--- src/rtl/display_scan_driver.sv ---
// Time-multiplexed 7-segment scan driver: double-buffered BCD/hex digits scanned onto a
// shared active-low segment bus with leading-zero blanking, per-digit blink and a frame marker.

module display_scan_lane #(
  parameter int HEX_MODE = 0
) (
  input  logic [3:0] code,
  output logic [6:0] seg,
  output logic       zero
);
  always_comb begin
    seg = 7'b1111111;
    case (code)
      4'd0:  seg = 7'b1000000;
      4'd1:  seg = 7'b1111001;
      4'd2:  seg = 7'b0100100;
      4'd3:  seg = 7'b0110000;
      4'd4:  seg = 7'b0011001;
      4'd5:  seg = 7'b0010010;
      4'd6:  seg = 7'b0000010;
      4'd7:  seg = 7'b1111000;
      4'd8:  seg = 7'b0000000;
      4'd9:  seg = 7'b0010000;
      4'd10: if (HEX_MODE != 0) seg = 7'b0001000;
      4'd11: if (HEX_MODE != 0) seg = 7'b0000011;
      4'd12: if (HEX_MODE != 0) seg = 7'b1000110;
      4'd13: if (HEX_MODE != 0) seg = 7'b0100001;
      4'd14: if (HEX_MODE != 0) seg = 7'b0000110;
      4'd15: if (HEX_MODE != 0) seg = 7'b0001110;
      default: seg = 7'b1111111;
    endcase
  end

  assign zero = (code == 4'd0);
endmodule

module display_scan_driver #(
  parameter int DIGITS    = 4,
  parameter int SCAN_DIV  = 50000,
  parameter int BLINK_DIV = 64,
  parameter int HEX_MODE  = 0
) (
  input  logic                  clk,
  input  logic                  rst,
  input  logic                  load,
  input  logic [4*DIGITS-1:0]   digits_in,
  input  logic [DIGITS-1:0]     blink_mask,
  input  logic                  lz_blank,
  input  logic                  enable,
  output logic [6:0]            seg_n,
  output logic [DIGITS-1:0]     an_n,
  output logic                  frame_tick
);
  localparam int CW = $clog2(SCAN_DIV);
  localparam int IW = (DIGITS > 1) ? $clog2(DIGITS) : 1;
  localparam int FW = (BLINK_DIV > 1) ? $clog2(BLINK_DIV) : 1;
  localparam logic [CW-1:0] CNT_MAX = CW'(SCAN_DIV - 1);
  localparam logic [IW-1:0] IDX_MAX = IW'(DIGITS - 1);
  localparam logic [FW-1:0] FC_MAX  = FW'(BLINK_DIV - 1);

  logic [CW-1:0] cnt, cnt_nx;
  logic [IW-1:0] idx, idx_nx;
  logic [FW-1:0] fcnt, fcnt_nx;
  logic          ph, ph_nx;
  logic [DIGITS-1:0][3:0] shadow;

  logic [DIGITS-1:0][6:0] lane_seg;
  logic [DIGITS-1:0]      lane_zero;
  logic [DIGITS-1:0]      lz_run;
  logic                   lz_acc;
  logic                   blank;
  logic [6:0]             seg_d;
  logic [DIGITS-1:0]      an_d;

  // One decoder per digit; the scan mux only selects a finished pattern.
  for (genvar i = 0; i < DIGITS; i++) begin : g_lane
    display_scan_lane #(.HEX_MODE(HEX_MODE)) u_lane (
      .code (shadow[i]),
      .seg  (lane_seg[i]),
      .zero (lane_zero[i])
    );
  end

  // lz_run[i]: digit i and every digit to its left are zero.
  always_comb begin
    lz_run = '0;
    lz_acc = 1'b1;
    for (int i = DIGITS - 1; i >= 0; i--) begin
      lz_acc    = lz_acc & lane_zero[i];
      lz_run[i] = lz_acc;
    end
  end

  always_comb begin
    cnt_nx  = cnt + 1'b1;
    idx_nx  = idx;
    fcnt_nx = fcnt;
    ph_nx   = ph;
    if (cnt == CNT_MAX) begin
      cnt_nx = '0;
      idx_nx = (idx == IDX_MAX) ? '0 : idx + 1'b1;
      if (idx == IDX_MAX) begin
        if (fcnt == FC_MAX) begin
          fcnt_nx = '0;
          ph_nx   = ~ph;
        end else begin
          fcnt_nx = fcnt + 1'b1;
        end
      end
    end
  end

  always_comb begin
    blank = (lz_blank && (idx != '0) && lz_run[idx]) || (ph && blink_mask[idx]);
    an_d  = '1;
    seg_d = 7'b1111111;
    if (enable) begin
      an_d[idx] = 1'b0;
      if (!blank) seg_d = lane_seg[idx];
    end
  end

  always_ff @(posedge clk or posedge rst) begin
    if (rst) begin
      cnt        <= '0;
      idx        <= '0;
      fcnt       <= '0;
      ph         <= 1'b0;
      shadow     <= '0;
      seg_n      <= 7'b1111111;
      an_n       <= '1;
      frame_tick <= 1'b0;
    end else begin
      cnt        <= cnt_nx;
      idx        <= idx_nx;
      fcnt       <= fcnt_nx;
      ph         <= ph_nx;
      seg_n      <= seg_d;
      an_n       <= an_d;
      frame_tick <= (idx == '0) && (cnt == '0);
      if (load) shadow <= digits_in;
    end
  end
endmodule

--- config.mk ---
export PLATFORM = ihp-sg13g2
export DESIGN_NAME = display_scan_driver
export DESIGN_NICKNAME = d
export VERILOG_FILES = /design/src/rtl/display_scan_driver.sv
export SDC_FILE = /design/constraint.sdc
export NUM_CORES = 1
export LEC_CHECK = 0
export ABC_AREA = 1
export ABC_CLOCK_PERIOD_IN_PS = 1500
export BUFFER_PORTS_ARGS = -buffer_cell sg13g2_buf_2
export CAP_MARGIN = 20
export CELL_PAD_IN_SITES_DETAIL_PLACEMENT = 0
export CELL_PAD_IN_SITES_GLOBAL_PLACEMENT = 2
export CORE_MARGIN = 22
export CORE_UTILIZATION = 37
export DETAILED_ROUTE_END_ITERATION = 12
export PLACE_DENSITY = 0.91
export SLEW_MARGIN = 5
export SYNTH_ARGS = -nofsm -noshare
export SYNTH_HDL_FRONTEND = slang
export SYNTH_SLANG_ARGS = --single-unit
export TNS_END_PERCENT = 1
--- constraint.sdc ---
create_clock -name clk -period 1.5 [get_ports clk]
set_input_delay 0.15 -clock clk [delete_from_list [all_inputs] [get_ports clk]]
set_output_delay 0.15 -clock clk [all_outputs]
set_load 0.05 [all_outputs]
==> results.sh, run 1 <==
export IMPL_synth_comb_area_leader="simple AND/OR/NAND/NOR gates"
export IMPL_drv_fanout=0
export IMPL_netlist_instances=316
export IMPL_p_switching_w=0.000472
export IMPL_cts_max_level=3
export IMPL_syn_area_sq_um=4840
export IMPL_fin_crit_ns=1.36
export IMPL_drive_gt1_share_pct=13.9
export IMPL_synthTopCellsByArea="dfrbpq_1 (54%), nor2_1 (6.4%), inv_1 (6.0%)"
export IMPL_critPathLaunch="cnt[0]"
export IMPL_ys_top_cells_by_count="dfrbpq_1 (53), inv_1 (53), nor2_1 (43), nand2_1 (35), o21ai_1 (30)"
export IMPL_synthToLayoutAreaGrowth_pct=12.5
export IMPL_path_class="flip-flop to flip-flop"
export IMPL_grt_max_degree=9
export IMPL_grt_pass1_wl_um=13300
export IMPL_power_frac_comb_pct=8.5
export IMPL_dp_cells=369
export IMPL_yosysSeqAreaShare_pct=53.6
export IMPL_n_antenna_cell=0
export IMPL_drv_slew=0
export IMPL_synth_seq_cells=53
export IMPL_hpwlAfterDp_um=6820
export IMPL_overflow=0
export IMPL_p_int_w=0.00226
export IMPL_vias=2107
export IMPL_dieArea_sq_um=25100
export IMPL_leakage_nw=484
export IMPL_hold_path_startpoint="digits_in[15]"
export IMPL_synth_warnings=1
export IMPL_max_cap_violations=0
export IMPL_min_path_type="input port to flip-flop"
export IMPL_p_per_area_nw_per_um2=502
export IMPL_grt_pass1_vias=2260
export IMPL_worstPathArrival_ns=1.47
export IMPL_stdcell_area_sq_um=5450
export IMPL_synth_distinct_cells=26
export IMPL_wl_per_cell_um=21.7
export IMPL_gp_congestion=0.503
export IMPL_clk_latency_ns=0.24
export IMPL_tns_ns=0
export IMPL_fin_nets=406
export IMPL_rsz0062_at_grt="no"
export IMPL_routed_wl_um=8280
export IMPL_ctsRootBufferMaster="buf_4"
export IMPL_synth_xor_area_share_pct=4.20
export IMPL_yosys_area_top_type="dfrbpq_1"
export IMPL_via_per_inst=5.52
export IMPL_post_route_period_util_pct=90.4
export IMPL_end_kind="flip-flop"
export IMPL_start_util_pct=37.4
export IMPL_critPathRequiredTime_ns=1.62
export IMPL_setup_violations=0
export IMPL_final_util_pct=42.0
export IMPL_r2r_start="cnt[0]"
export IMPL_clockBufferDepth=2
export IMPL_clkPwrFrac_pct=19.1
export IMPL_rows=30
export IMPL_finClkSkew_ns=0.00219
export IMPL_setup_worst_path_start_class="flip-flop"
export IMPL_taps=0
export IMPL_relSlewSlack_pct=88.6
export IMPL_syn_avg_cell_area_sq_um=15.3
export IMPL_synth_top_area_share_pct=53.6
export IMPL_cts_buffers=9
export IMPL_setup_slack_ns=0.144
export IMPL_core_sq_um=13000
export IMPL_cts_sinks=53
export IMPL_drtPass1Iterations=4
export IMPL_grtUsageTotal_pct=4.86
export IMPL_fmax_mhz=738
export IMPL_synth_mux_area_share_pct=0.750
export IMPL_die_h_um=158
export IMPL_switching_share_pct=17.2
export IMPL_outcome="complete, no violations"
export IMPL_synth_nets=341
export IMPL_fin_cells=382
export IMPL_max_vdd_ir_drop_mv=5.64
export IMPL_drtAntennaViolNets=0
export IMPL_worst_slew_pin_slew_ns=0.286
export IMPL_pre_cts_ws_ns=0.0982
export IMPL_critPathMaxFanout=4
export IMPL_io_pins=37
export IMPL_finalHoldViolCount=0
export IMPL_cts_tree="built"
export IMPL_numPortBuffers=36
export IMPL_placed_cell_area_sq_um=5290
export IMPL_synth_simple_area_share_pct=25.4
export IMPL_grt_antenna_before_repair=0
export IMPL_synth_compound_area_share_pct=9.63
export IMPL_p_seq_share_pct=72.4
export IMPL_yosys_most_used_dff="dfrbpq_1"
export IMPL_drcViolationCount=0
export IMPL_die_width_um=158
export IMPL_drt_iter0_markers=112
export IMPL_clk_pin_slew_ns=0.05
-- sequential cells by signal, summed over array words and instances (netlist names) --
register	cells
an_n	4
cnt	16
fcnt	6
frame_tick	1
idx	2
ph	1
seg_n	7
shadow	16
-- what timing repair did --
action,CTS,global route
setup buffers,0,1
hold endpoints to repair,0,0
resized for setup,0,0
hold buffers,0,0
setup endpoints to repair,0,2
-- placed cells by master, fill, tap and decap left out, types with 3 or more instances in the layout --
cell type,count
a22oi_1,5
nor4_1,6
nand4_1,7
a21oi_1,14
nor2b_1,5
nor3_2,3
o21ai_1,30
nand3_1,13
buf_2,37
buf_4,9
nor2_1,43
buf_1,20
dfrbpq_1,53
and3_1,5
xor2_1,5
xnor2_1,9
nand2_1,35
inv_1,56
nor3_1,13
-- metrics by stage --
step	hold WS (ns)	total power [W]
2_1_floorplan	0.246	0.00216
6_report	0.0670	0.00273
3_3_place_gp	0.267	0.00224
5_1_grt	0.0374	0.00285
4_1_cts	0.0511	0.00276
3_5_place_dp	0.272	0.00224
-- routing by layer --
layer | global-route usage [%] | up-vias | wire (um)
Metal1 | - | 1206 | -
Metal5 | 0 | - | 0
Metal4 | 0 | 0 | 157
Metal2 | 12.5 | 880 | 4670
Metal3 | 7.50 | 21 | 3450
-- final timing paths --
check                              to  slack [ns]  depth (start not counted)
hold reg to reg               fcnt[5]        0.28                          1
setup / recovery              cnt[15]        0.14                          9
setup reg to reg              cnt[15]        0.14                          9
hold / removal             shadow[15]        0.07                          3
max in group asynchronous  shadow[12]        0.85                          4
min in group asynchronous     cnt[12]        0.16                          2
-- power groups by stage --
| stage | logic, W | registers (W) | clock network, W |
|---|---|---|---|
| 6_report | 0.000232 | 0.00198 | 0.000523 |
| 4_1_cts | 0.000237 | 0.00198 | 0.000550 |
| 2_1_floorplan | 0.000160 | 0.00200 | 0 |
| 3_5_place_dp | 0.000236 | 0.00200 | 0 |
| 3_3_place_gp | 0.000235 | 0.00200 | 0 |
| 5_1_grt | 0.000262 | 0.00198 | 0.000602 |
-- critical path: stages (launching register included) --
cell and delay, ns:
dfrbpq_1 0.24, nand2_2 0.09, nor3_2 0.13, nand4_1 0.17
nor3_2 0.11, nand3_1 0.12, nor3_2 0.15, nand2_2 0.08
nand2b_2 0.04, nor2b_2 0.09
-- kinds of logic (layout without fill, tap and decap cells) --
kind of cell              count (synthesis)  after routing
and+or+nand+nor                         141            141
AOI/OAI and AO/OA                        50             50
xor gates and xnor gates                 14             14
muxes                                     2              2
buffers and inverters                    56            122
DFF                                      53             53
-- final cells by class --
cell class	instances	area, sq um
clock buffer	9	131
clock inverter	3	16.3
fill	840	7510
inverter	53	288
multi-input combinational	207	1930
sequential	53	2600
timing repair buffer	57	481
Power figures use the tool's default switching activity.
==> run 2: changes to the inputs <==
Settings changed: CAP_MARGIN 20 to not set, CTS_BUF_LIST set to sg13g2_buf_8.
==> results.sh, run 2 (synthesis results as in run 1) <==
export IMPL_cts_max_level=3
export IMPL_multi_input_area_sq_um=1930
export IMPL_layout_commonest_cell="inv_1"
export IMPL_cts_buffers=9
export IMPL_tns_ns=0
export IMPL_rows=30
export IMPL_fin_nets=406
export IMPL_worstPathArrival_ns=1.41
export IMPL_die_width_um=158
export IMPL_start_util_pct=37.4
export IMPL_reg_largest_list="cnt x16, shadow x16, seg_n x7"
export IMPL_cpMostUsedCell="nor3_2"
export IMPL_setup_worst_path_start_class="flip-flop"
export IMPL_max_vdd_ir_drop_mv=6.81
export IMPL_io_pins=37
export IMPL_outcome="complete, no violations"
export IMPL_grt_use_metal4_pct=0
export IMPL_final_util_pct=42.7
export IMPL_core_sq_um=13000
export IMPL_overflow=0
export IMPL_drv_fanout=0
export IMPL_ctsRootBufferMaster="buf_8"
export IMPL_grt_busiest_layer="Metal2"
export IMPL_fmax_mhz=740
export IMPL_finClkSkew_ns=0.00191
export IMPL_drtAntennaViolNets=0
export IMPL_stdcell_area_sq_um=5530
export IMPL_register_area_sq_um=2600
export IMPL_reg2reg_depth=9
export IMPL_wl_per_cell_um=21.8
export IMPL_cts_setup_buffers=0
export IMPL_grt_antenna_before_repair=0
export IMPL_rsz0062_at_grt="no"
export IMPL_path_class="flip-flop to flip-flop"
export IMPL_grt_pass1_vias=2264
export IMPL_critPathSlowestCell="dfrbpq_1"
export IMPL_critPathMaxFanout=4
export IMPL_finalHoldViolCount=0
export IMPL_clk_pin_slew_ns=0.03
export IMPL_cts_resized=0
export IMPL_worst_slew_pin_slew_ns=0.288
export IMPL_setup_violations=0
export IMPL_final_cell_mix="inv_1 (56), dfrbpq_1 (53), nor2_1 (43)"
export IMPL_globalRoutemetal3Util_pct=7.72
export IMPL_p_per_area_nw_per_um2=543
export IMPL_vias=2103
export IMPL_clk_latency_ns=0.18
export IMPL_crit_cells=9
export IMPL_cp_cell_sequence="nand2_2 > nor3_2 > nand4_1 > nor3_2 > nand3_1 > nor3_2 > nand2_2 > nand2b_2 > nor2b_2"
export IMPL_via_per_inst=5.51
export IMPL_cts_hold_buf=0
export IMPL_grt_pass1_wl_um=13300
export IMPL_dieArea_sq_um=25100
export IMPL_post_route_period_util_pct=90.1
export IMPL_totalPowerFinal_w=0.00300
export IMPL_use_metal2_pct=12.3
export IMPL_drv_slew=0
export IMPL_fin_crit_ns=1.35
export IMPL_synthToLayoutAreaGrowth_pct=14.2
export IMPL_numPortBuffers=36
export IMPL_drive_gt1_share_pct=13.9
export IMPL_end_kind="flip-flop"
export IMPL_critPathTopFamily="simple AND/OR/NAND/NOR gates"
export IMPL_relSlewSlack_pct=88.5
export IMPL_drt_iter0_markers=98
export IMPL_drcViolationCount=0
export IMPL_drtPass1Iterations=4
export IMPL_min_path_type="input port to flip-flop"
export IMPL_grt_max_degree=9
export IMPL_whs_path_depth=3
export IMPL_max_cap_violations=0
export IMPL_n_antenna_cell=0
export IMPL_cpPeakStageDelay_ns=0.23
export IMPL_gp_congestion=0.503
export IMPL_critPathRequiredTime_ns=1.56
export IMPL_worst_path_buf_inv=0
export IMPL_taps=0
export IMPL_leakage_nw=481
export IMPL_clockBufferDepth=2
export IMPL_cts_sinks=53
export IMPL_die_h_um=158
export IMPL_routed_wl_um=8320
export IMPL_placed_cell_area_sq_um=5290
export IMPL_grtUsageTotal_pct=4.87
export IMPL_cts_tree="built"
export IMPL_fillerInstances=836
export IMPL_hpwlAfterDp_um=6820
## run 2: through the flow
stage	hold slack, ns	setup WS [ns]	instances
global route	0.116	0.0128	382
detailed placement	0.272	0.0982	369
CTS	0.120	0.0895	381
global placement	0.267	0.174	369
floorplan	0.246	0.131	316
finish	0.131	0.148	382
## run 2: final timing paths
path,startpoint,to,slack [ns]
max reg2reg,cnt[0],cnt[15],0.15
max in group asynchronous,rst,shadow[12],0.79
min,digits_in[15],shadow[15],0.13
max,cnt[0],cnt[15],0.15
min in group asynchronous,rst,cnt[12],0.22
min reg2reg,fcnt[5],fcnt[5],0.27
## run 2: layer usage
layer | wire [um] | vias up | part of all wire (%)
Metal2 | 4720 | 877 | 57
Metal1 | - | 1209 | -
Metal3 | 3490 | 17 | 42
Metal4 | 110 | 0 | 1.3
Metal5 | 0 | - | 0
## run 2: worst register-to-register path: cells and delay by family (launching register included)
family | cells | stage delay [ns]
flops | 1 | 0.23
simple gates | 9 | 1.00
## run 2: cell type report
type	count	share of cell area, %
clock inverters	3	0.295
repair buffers	57	8.70
multi-input cells	207	35.0
clock buffers	9	3.84
flip-flops and latches	53	47.0
inverters	53	5.22
## run 2: where the power goes
group | switching, W | internal (W) | total [W]
registers | 0.0000264 | 0.00196 | 0.00199
logic | 0.000150 | 0.0000826 | 0.000233
clock network | 0.000334 | 0.000447 | 0.000782
